[src/rtl/ahb_pkg.sv]
// Shared AHB constants, default memory map and default-slave state encoding.
// Pure declarations; no logic, no latency.
package ahb_pkg;

    localparam logic [1:0] HTRANS_IDLE   = 2'b00;
    localparam logic [1:0] HTRANS_BUSY   = 2'b01;
    localparam logic [1:0] HTRANS_NONSEQ = 2'b10;
    localparam logic [1:0] HTRANS_SEQ    = 2'b11;

    localparam logic HRESP_OKAY  = 1'b0;
    localparam logic HRESP_ERROR = 1'b1;

    localparam logic [31:0] MAP_S1_BASE = 32'h0000_0000;
    localparam logic [31:0] MAP_S1_MASK = 32'hF000_0000;
    localparam logic [31:0] MAP_S2_BASE = 32'h1000_0000;
    localparam logic [31:0] MAP_S2_MASK = 32'hF000_0000;
    localparam logic [31:0] MAP_S3_BASE = 32'h2000_0000;
    localparam logic [31:0] MAP_S3_MASK = 32'hF000_0000;

    localparam logic [1:0] SEL_S1      = 2'b00;
    localparam logic [1:0] SEL_S2      = 2'b01;
    localparam logic [1:0] SEL_S3      = 2'b10;
    localparam logic [1:0] SEL_DEFAULT = 2'b11;

    typedef enum logic [1:0] {
        DS_OK   = 2'd0,
        DS_ERR1 = 2'd1,
        DS_ERR2 = 2'd2
    } ds_state_e;

    function automatic logic region_hit(input logic [31:0] addr,
                                        input logic [31:0] base,
                                        input logic [31:0] mask);
        return (addr & mask) == base;
    endfunction

endpackage

[src/rtl/ahb_default_slave.sv]
// Default slave for unmapped addresses: two-cycle ERROR for active transfers, zero-wait OKAY otherwise.
// Response follows the triggering address phase by one clock; hreadyout_4 low in the first error cycle.
module ahb_default_slave
    import ahb_pkg::*;
(
    input  logic        hclk,
    input  logic        hreset,
    input  logic        trigger,
    output logic [31:0] hrdata_4,
    output logic        hreadyout_4,
    output logic        hresp_4
);

    ds_state_e state_q;
    ds_state_e state_d;

    always_ff @(posedge hclk) begin
        if (hreset) begin
            state_q <= DS_OK;
        end else begin
            state_q <= state_d;
        end
    end

    always_comb begin
        state_d     = state_q;
        hreadyout_4 = 1'b1;
        hresp_4     = HRESP_OKAY;
        hrdata_4    = 32'h0;
        case (state_q)
            DS_OK: begin
                if (trigger) begin
                    state_d = DS_ERR1;
                end
            end
            DS_ERR1: begin
                hreadyout_4 = 1'b0;
                hresp_4     = HRESP_ERROR;
                state_d     = DS_ERR2;
            end
            DS_ERR2: begin
                hresp_4 = HRESP_ERROR;
                state_d = trigger ? DS_ERR1 : DS_OK;
            end
            default: begin
                state_d = DS_OK;
            end
        endcase
    end

endmodule

[src/rtl/ahb_decoder.sv]
// AHB address decoder with priority S1 > S2 > S3 and a data-phase mux select register.
// hsel_n combinational; sel lags the address phase by one clock and holds while hready is low.
module ahb_decoder
    import ahb_pkg::*;
#(
    parameter logic [31:0] S1_BASE = MAP_S1_BASE,
    parameter logic [31:0] S1_MASK = MAP_S1_MASK,
    parameter logic [31:0] S2_BASE = MAP_S2_BASE,
    parameter logic [31:0] S2_MASK = MAP_S2_MASK,
    parameter logic [31:0] S3_BASE = MAP_S3_BASE,
    parameter logic [31:0] S3_MASK = MAP_S3_MASK
) (
    input  logic        hclk,
    input  logic        hreset,
    input  logic [31:0] haddr,
    input  logic [1:0]  htrans,
    input  logic        hready,
    output logic        hsel_1,
    output logic        hsel_2,
    output logic        hsel_3,
    output logic [1:0]  sel,
    output logic [31:0] hrdata_4,
    output logic        hreadyout_4,
    output logic        hresp_4
);

    logic       hit_1;
    logic       hit_2;
    logic       hit_3;
    logic [1:0] next_idx;
    logic       xfer_active;
    logic       ds_trigger;
    logic [1:0] sel_q;
    logic [1:0] sel_d;

    always_comb begin
        hit_1    = region_hit(haddr, S1_BASE, S1_MASK);
        hit_2    = region_hit(haddr, S2_BASE, S2_MASK);
        hit_3    = region_hit(haddr, S3_BASE, S3_MASK);
        hsel_1   = hit_1;
        hsel_2   = hit_2 & ~hit_1;
        hsel_3   = hit_3 & ~hit_1 & ~hit_2;
        next_idx = SEL_DEFAULT;
        if (hit_1) begin
            next_idx = SEL_S1;
        end else if (hit_2) begin
            next_idx = SEL_S2;
        end else if (hit_3) begin
            next_idx = SEL_S3;
        end
    end

    // IDLE and BUSY never reach the error path; they get a zero-wait OKAY.
    always_comb begin
        xfer_active = (htrans == HTRANS_NONSEQ) || (htrans == HTRANS_SEQ);
        ds_trigger  = hready && (next_idx == SEL_DEFAULT) && xfer_active;
    end

    always_comb begin
        sel_d = sel_q;
        if (hready) begin
            sel_d = next_idx;
        end
    end

    always_ff @(posedge hclk) begin
        if (hreset) begin
            sel_q <= SEL_DEFAULT;
        end else begin
            sel_q <= sel_d;
        end
    end

    assign sel = sel_q;

    ahb_default_slave u_default_slave (
        .hclk        (hclk),
        .hreset      (hreset),
        .trigger     (ds_trigger),
        .hrdata_4    (hrdata_4),
        .hreadyout_4 (hreadyout_4),
        .hresp_4     (hresp_4)
    );

endmodule

[config.mk]
export PLATFORM = ihp-sg13g2
export DESIGN_NAME = ahb_decoder
export DESIGN_NICKNAME = d
export VERILOG_FILES = /design/src/rtl/ahb_pkg.sv /design/src/rtl/ahb_default_slave.sv /design/src/rtl/ahb_decoder.sv
export SDC_FILE = /design/constraint.sdc
export NUM_CORES = 1
export LEC_CHECK = 0
export BUFFER_PORTS_ARGS = -buffer_cell sg13g2_buf_4
export CORE_AREA = 22 22 85 88
export DETAILED_ROUTE_END_ITERATION = 16
export DIE_AREA = 0 0 107 110
export PLACE_DENSITY = 0.57
export SYNTH_ARGS = -nofsm -noshare
export SYNTH_HDL_FRONTEND = slang
export SYNTH_SLANG_ARGS = --single-unit
[constraint.sdc]
create_clock -name hclk -period 0.8 [get_ports hclk]
set_input_delay 0.04 -clock hclk [delete_from_list [all_inputs] [get_ports hclk]]
set_output_delay 0.04 -clock hclk [all_outputs]
set_load 0.05 [all_outputs]
==> results by group, run 1 <==
Worst setup path
  – CP max FO: 3
  – Critical R2R Launch: u_default_slave.state_q[0]
  – Crit path DAT: 0.59 ns
  – Startpoint Class: flip-flop
  – Critical Path RT: 0.76 ns
  – R2r worst-path depth: 1
  – Kind of critical path: reg -> out
  – Setup slack, reg-to-reg: ~0.3 ns
  – Critical path endpoint: hresp_4
  – Endpoint class of the critical path: output port
  – RR Endpoint: u_default_slave.state_q[0]
  – Critical path startpoint: u_default_slave.state_q[0]

Pwr
  – Sequential power share: 0.438
  – Internal power: about 0.37 mW
  – Logic pwr share: 0.372
  – Total power: 0.608 mW
  – Power density cells: 701 nW/um^2
  – Net Sw Power: about 0.24 mW
  – Leak Pwr: 202 nW
  – Clock share of power: 0.190
  – Sw frac: 0.388
  – Worst IR Drop VDD: 1710 uV

Min path
  – Hold Crit Class: in -> reg
  – Hold depth: 2

Clock network
  – Clock transition at path regs: about 0.030 ns
  – H-tree levels: 1
  – Num Clock Sinks: 4
  – Post-CTS Hold Buffers: 0
  – CTS tree: done
  – CTS root buf: buf_2
  – Inserted Clock Buffers: 3
  – Setup Fix Bufs, Post-CTS: 0
  – Worst-skew pair later-pin latency: 0.13 ns
  – Post_cts resized: 0
  – Clock buffer depth: 2

Timing
  – Max-fanout violation count: 0
  – Setup Viol. Count Final: 0
  – Pins Over Slew Limit: 0
  – Period utilisation layout: 0.786
  – Setup Skew: around 0.0000066 ns
  – Worst-Margin Slew: between 0.1 and 0.15 ns
  – Final Critical Period: 0.628 ns
  – Max-Slew Margin vs Limit: 0.948
  – Unrepaired setup endpoints after global routing: no
  – Final hold slack: 0.0501 ns
  – FMAX: 1590 MHz
  – Final Worst Setup Slack: 0.172 ns
  – Setup TNS: 0 ns
  – Final Hold Vio Count: 0

Cells and area
  – Antenna Cells: 0
  – Layout cell share with drive strength beyond 1: 0.267
  – Layout overhead on the synthesized area: 39.4%
  – Sequential Area: between 150 and 200 sq um
  – Final nets: 114
  – Multi-input logic area: around 180 sq um
  – Final std cells w/o fill: 75
  – Fillers: 285

Outcome
  – Status: completed

Die
  – Die area: 11800 sq um
  – Die Y-Extent: 110 um
  – Row count: 17
  – N_taps: 0
  – Width of the die: 107 um
  – Top Ports: 76
  – Initial core utilization: 0.154
  – Core Area: 4040 sq um

Drt
  – Pre-antenna DRT Iters: 3
  – Avg Vias per Cell: 3.29
  – WL/cell: 23.6 um
  – Antenna Violating Nets Remaining: 0
  – Final wirelength: 1770 um
  – Initial DRC count: 19
  – Vias: 247
  – DRC violations left: 0

Placement
  – DP HPWL: 1690 um
  – I/O Buffers: 14
  – Placed insts: 72
  – Dpl ws: 0.248 ns
  – GP Congestion: 0.498

GRT
  – Initial antenna violation count: 0
  – Congestion Overflow GR: 0
  – GRT Total Usage: 0.0226
  – Vias in the first global route: 324
  – Largest net degree at the start of global routing: 6
  – First-pass GRT wire length: 2560 um

Logic synthesis
  – Synthesized area per cell: 11.1 sq um
  – Syn Std Cell Area: 622 sq um
  – Mapped Cells: 56
  – #FFs+latches synth: 4
  – Ys Warns: 1
  – Seq/Total Area, Yosys: 0.315
  – Post-synth cell types: 15

Flow run
  – Max-cap violations: 0
registers in the layout, indices dropped and copies added (netlist names):
name and flops:
sel 2, u_default_slave.state_q 2
critical path, stage by stage (launching register included):
cell      delay (ns)
dfrbpq_1        0.20
xor2_1          0.12
buf_4           0.14
worst min path at each step:
stage / from / to / slack [ns]
after floorplan: hreset / u_default_slave.state_q[1] / 0.1
after global placement: hreset / u_default_slave.state_q[1] / 0.19
after detailed placement: hreset / u_default_slave.state_q[1] / 0.19
after CTS: hreset / u_default_slave.state_q[1] / 0.05
after global routing: hreset / u_default_slave.state_q[1] / 0.04
final: hreset / u_default_slave.state_q[1] / 0.05
cells by family (layout without fill, tap and decap cells):
| kind of cell | Yosys count | in the layout | share of synthesized area |
|---|---|---|---|
| buffers and inverters | 32 | 17 | 0.373 |
| other | 2 | 36 | 0.0233 |
| DFF | 4 | 4 | 0.315 |
| xor gates and xnor gates | 1 | 1 | 0.0233 |
| AOI/OAI and AO/OA | 3 | 3 | 0.0437 |
| and+or+nand+nor | 14 | 14 | 0.222 |
placed cells by master, fill, tap and decap left out:
master,n
nor4_1,1
nor3_2,2
tielo,32
buf_2,3
tiehi,4
nor2b_1,1
nand2_1,1
nor2_1,3
xor2_1,1
or2_1,2
dfrbpq_1,4
nand2b_1,1
a21oi_1,3
and2_1,2
or2_2,1
buf_4,14
final cells by class:
| type | count | area share |
|---|---|---|
| tie | 36 | 0.301 |
| timing repair buffer | 14 | 0.234 |
| sequential | 4 | 0.226 |
| multi-input combinational | 18 | 0.207 |
| clock buffer | 3 | 0.0314 |
power groups by stage:
stage | combinational, mW | sequential [mW] | clock (mW)
6_report | 0.226 | 0.266 | 0.116
5_1_grt | 0.239 | 0.267 | 0.138
2_1_floorplan | 0.204 | 0.272 | 0
3_5_place_dp | 0.217 | 0.268 | 0
3_3_place_gp | 0.217 | 0.268 | 0
4_1_cts | 0.218 | 0.266 | 0.120
synthesized netlist by cell type:
library cell,instances,area (sq um)
tielo,1,7.26
nor2b_1,1,9.07
nor3_2,2,32.7
tiehi,1,7.26
buf_1,32,232
nor2_1,3,21.8
nor4_1,1,10.9
a21oi_1,3,27.2
or2_1,2,18.1
dfrbpq_1,4,196
xor2_1,1,14.5
nand2_1,1,7.26
nand2b_1,1,9.07
or2_2,1,10.9
and2_1,2,18.1
stage by stage:
step	util	area, sq um
6_report	0.215	867
5_1_grt	0.215	867
4_1_cts	0.215	867
3_5_place_dp	0.208	840
3_3_place_gp	0.208	840
2_1_floorplan	-	869
routing by layer:
metal   global-route usage  share of wire  vias up  routed length (um)
Metal3              0.0325           0.41        0                 723
Metal1                   -              -      149                   -
Metal4                   0              0        0                   0
Metal5                   0              0        -                   0
Metal2              0.0609           0.59       98                1040
No activity file was read; power rests on OpenSTA's default activity.
==> run 2, diff against run 1 <==
Settings changed: ABC_AREA from default to 1.
==> results by group, run 2 <==
Logic synthesis
  – Synth area leader: buf_1
  – Seq/Total Area, Yosys: 0.312
  – Synthesized area per cell: 10.5 sq um
  – Post-synthesis simple-gate area fraction: 0.208
  – Ys flop type: dfrbpq_1
  – Mux cell area share after synthesis: 0
  – Most common cell in the netlist: buf_1
  – Synth area leaders: buf_1 (37%), dfrbpq_1 (31%), nand2_2 (6.9%), nor2_1 (5.8%), inv_1 (3.5%)
  – Top cells by instance count after synthesis: buf_1 (32), nor2_1 (5), dfrbpq_1 (4), inv_1 (4), nand2_2 (4)
  – Largest family of logic cells by synthesized area: buffers and inverters
  – Post-synth cell types: 13
  – Ys Warns: 1
  – #FFs+latches synth: 4
  – Area fraction in compound gates after synthesis: 0.0289
  – Syn Std Cell Area: 628 sq um
  – Mapped Cells: 60
  – Synth top area share: 0.370
  – Xor and xnor area share after synthesis: 0.0231

Drt
  – Avg Vias per Cell: 3.05
  – Initial DRC count: 9
  – Vias: 241
  – Pre-antenna DRT Iters: 2
  – Final wirelength: 1820 um
  – Antenna Violating Nets Remaining: 0
  – WL/cell: around 23 um
  – DRC violations left: 0

Die
  – Initial core utilization: 0.155
  – Top Ports: 76
  – Die Y-Extent: 110 um
  – N_taps: 0
  – Width of the die: approximately 110 um
  – Row count: 17
  – Core Area: roughly 4000 sq um
  – Die area: 11800 sq um

Worst setup path
  – Critical path's top delay family: flip-flops
  – Crit-path slowest cell: dfrbpq_1
  – Cell Chain, Critical Path: xor2_1, buf_4
  – Crit path DAT: 0.61 ns
  – CP bufs+invs: 1
  – R2r worst-path depth: 3
  – WP depth: 2
  – Endpoint class of the critical path: output port
  – Critical path startpoint: u_default_slave.state_q[0]
  – Kind of critical path: reg -> out
  – Setup slack, reg-to-reg: 0.24 ns
  – Startpoint Class: flip-flop
  – CP max FO: 3
  – Critical path endpoint: hresp_4
  – Critical R2R Launch: u_default_slave.state_q[0]
  – Critical Path RT: 0.76 ns
  – RR Endpoint: u_default_slave.state_q[0]
  – Slowest stage delay, CP: 0.20 ns

Min path
  – Hold Crit Class: in -> reg

GRT
  – Largest net degree at the start of global routing: 5
  – Congestion Overflow GR: 0
  – First-pass GRT wire length: 2640 um
  – GRT Total Usage: 0.0233
  – Initial antenna violation count: 0
  – Vias in the first global route: 304

Clock network
  – Worst-skew pair later-pin latency: 0.14 ns
  – Num Clock Sinks: 4
  – CTS tree: done
  – Clock buffer depth: 2
  – CTS root buf: buf_2
  – Inserted Clock Buffers: 3
  – Clock transition at path regs: 0.03 ns
  – Post_cts resized: 0
  – Post-CTS Hold Buffers: 0
  – H-tree levels: 1
  – Setup Fix Bufs, Post-CTS: 0

Timing
  – Final Critical Period: 0.649 ns
  – Max-fanout violation count: 0
  – Final Worst Setup Slack: 0.151 ns
  – Pins Over Slew Limit: 0
  – Max-Slew Margin vs Limit: 0.962
  – Worst-Margin Slew: ~0.096 ns
  – Final Hold Vio Count: 0
  – FMAX: 1540 MHz
  – Setup Viol. Count Final: 0
  – Period utilisation layout: 0.812
  – Setup TNS: 0 ns
  – Setup Skew: 0.00000674 ns
  – Unrepaired setup endpoints after global routing: no
  – Final hold slack: 0.0439 ns

Cells and area
  – Finished Cell Area: between 800 and 900 sq um
  – Antenna Cells: 0
  – Final nets: 118
  – Commonest cells after routing, fill and taps aside: tielo (32), buf_4 (14), nor2_1 (5)
  – Layout cell share with drive strength beyond 1: 0.278
  – Layout overhead on the synthesized area: 39.0%
  – Most common cell after layout, fill and taps aside: tielo
  – Fillers: 308

Placement
  – I/O Buffers: 14
  – DP HPWL: between 1500 and 2000 um
  – Dpl ws: 0.236 ns
  – GP Congestion: about 0.52
  – Placed cell areas: about 850 sq um

Pwr
  – Leak Pwr: 198 nW
  – Power density cells: 729 nW/um^2
  – Worst IR Drop VDD: 1590 uV

Outcome
  – Status: completed

Flow run
  – Max-cap violations: 0
[run 2: changes by cell type after synthesis, sizes merged, moves of 2 or more]
| cell | previous run | this run |
|---|---|---|
| nand2 | 1 | 7 |
| nor2 | 3 | 6 |
| and2 | 2 | 0 |
| inv | 0 | 4 |
| or2 | 3 | 0 |
[run 2: routing by layer]
metal | routed length [um] | global-route usage | up-vias | part of all wire
Metal5 | 0 | 0 | - | 0
Metal2 | 1120 | 0.0666 | 88 | 0.62
Metal3 | 683 | 0.0306 | 2 | 0.38
Metal4 | 6 | 0 | 0 | 0.0033
Metal1 | - | - | 151 | -
[run 2: cell families (layout without fill, tap and decap cells)]
logic type	Yosys count	in the layout
AND/OR/NAND/NOR	15	15
XOR/XNOR	1	1
flip-flops	4	4
AO/OA/AOI/OAI	2	2
buffers and inverters	36	21
other	2	36
[run 2: where the power goes]
group / total (mW) / switching (mW) / internal [mW]
Combinational: 0.238 / 0.200 / 0.0378
Clock: 0.124 / 0.0505 / 0.0731
Sequential: 0.274 / 0.00321 / 0.271
Total: 0.636 / 0.254 / 0.382
[run 2: stage by stage]
stage	util	total power, mW	cells
after CTS	0.216	0.633	79
after global placement	0.209	0.505	76
final	0.216	0.636	79
after floorplan	-	0.494	94
after global routing	0.216	0.670	79
after detailed placement	0.209	0.507	76
[run 2: worst reg2reg max path: cells and delay by family (launching register included)]
family / cells / stage delay, ns
flip-flops: 1 / 0.19
AND/OR/NAND/NOR: 3 / 0.24
[run 2: worst min path at each step]
| stage | startpoint | to | slack, ns | cells after the start |
|---|---|---|---|---|
| after global routing | hreset | u_default_slave.state_q[1] | 0.04 | 2 |
| final | hreset | u_default_slave.state_q[1] | 0.04 | 2 |
| after detailed placement | hreset | u_default_slave.state_q[1] | 0.19 | 2 |
| after global placement | hreset | u_default_slave.state_q[1] | 0.19 | 2 |
| after floorplan | hreset | u_default_slave.state_q[1] | 0.1 | 1 |
| after CTS | hreset | u_default_slave.state_q[1] | 0.04 | 2 |
[run 2: cell type report]
| type | count | area, sq um | area share |
|---|---|---|---|
| Clock buffer | 3 | 27.2 | 0.0312 |
| Inverter | 4 | 21.8 | 0.0249 |
| Multi-Input combinational cell | 18 | 163 | 0.187 |
| Sequential cell | 4 | 196 | 0.225 |
| Tie cell | 36 | 261 | 0.299 |
| Timing Repair Buffer | 14 | 203 | 0.233 |
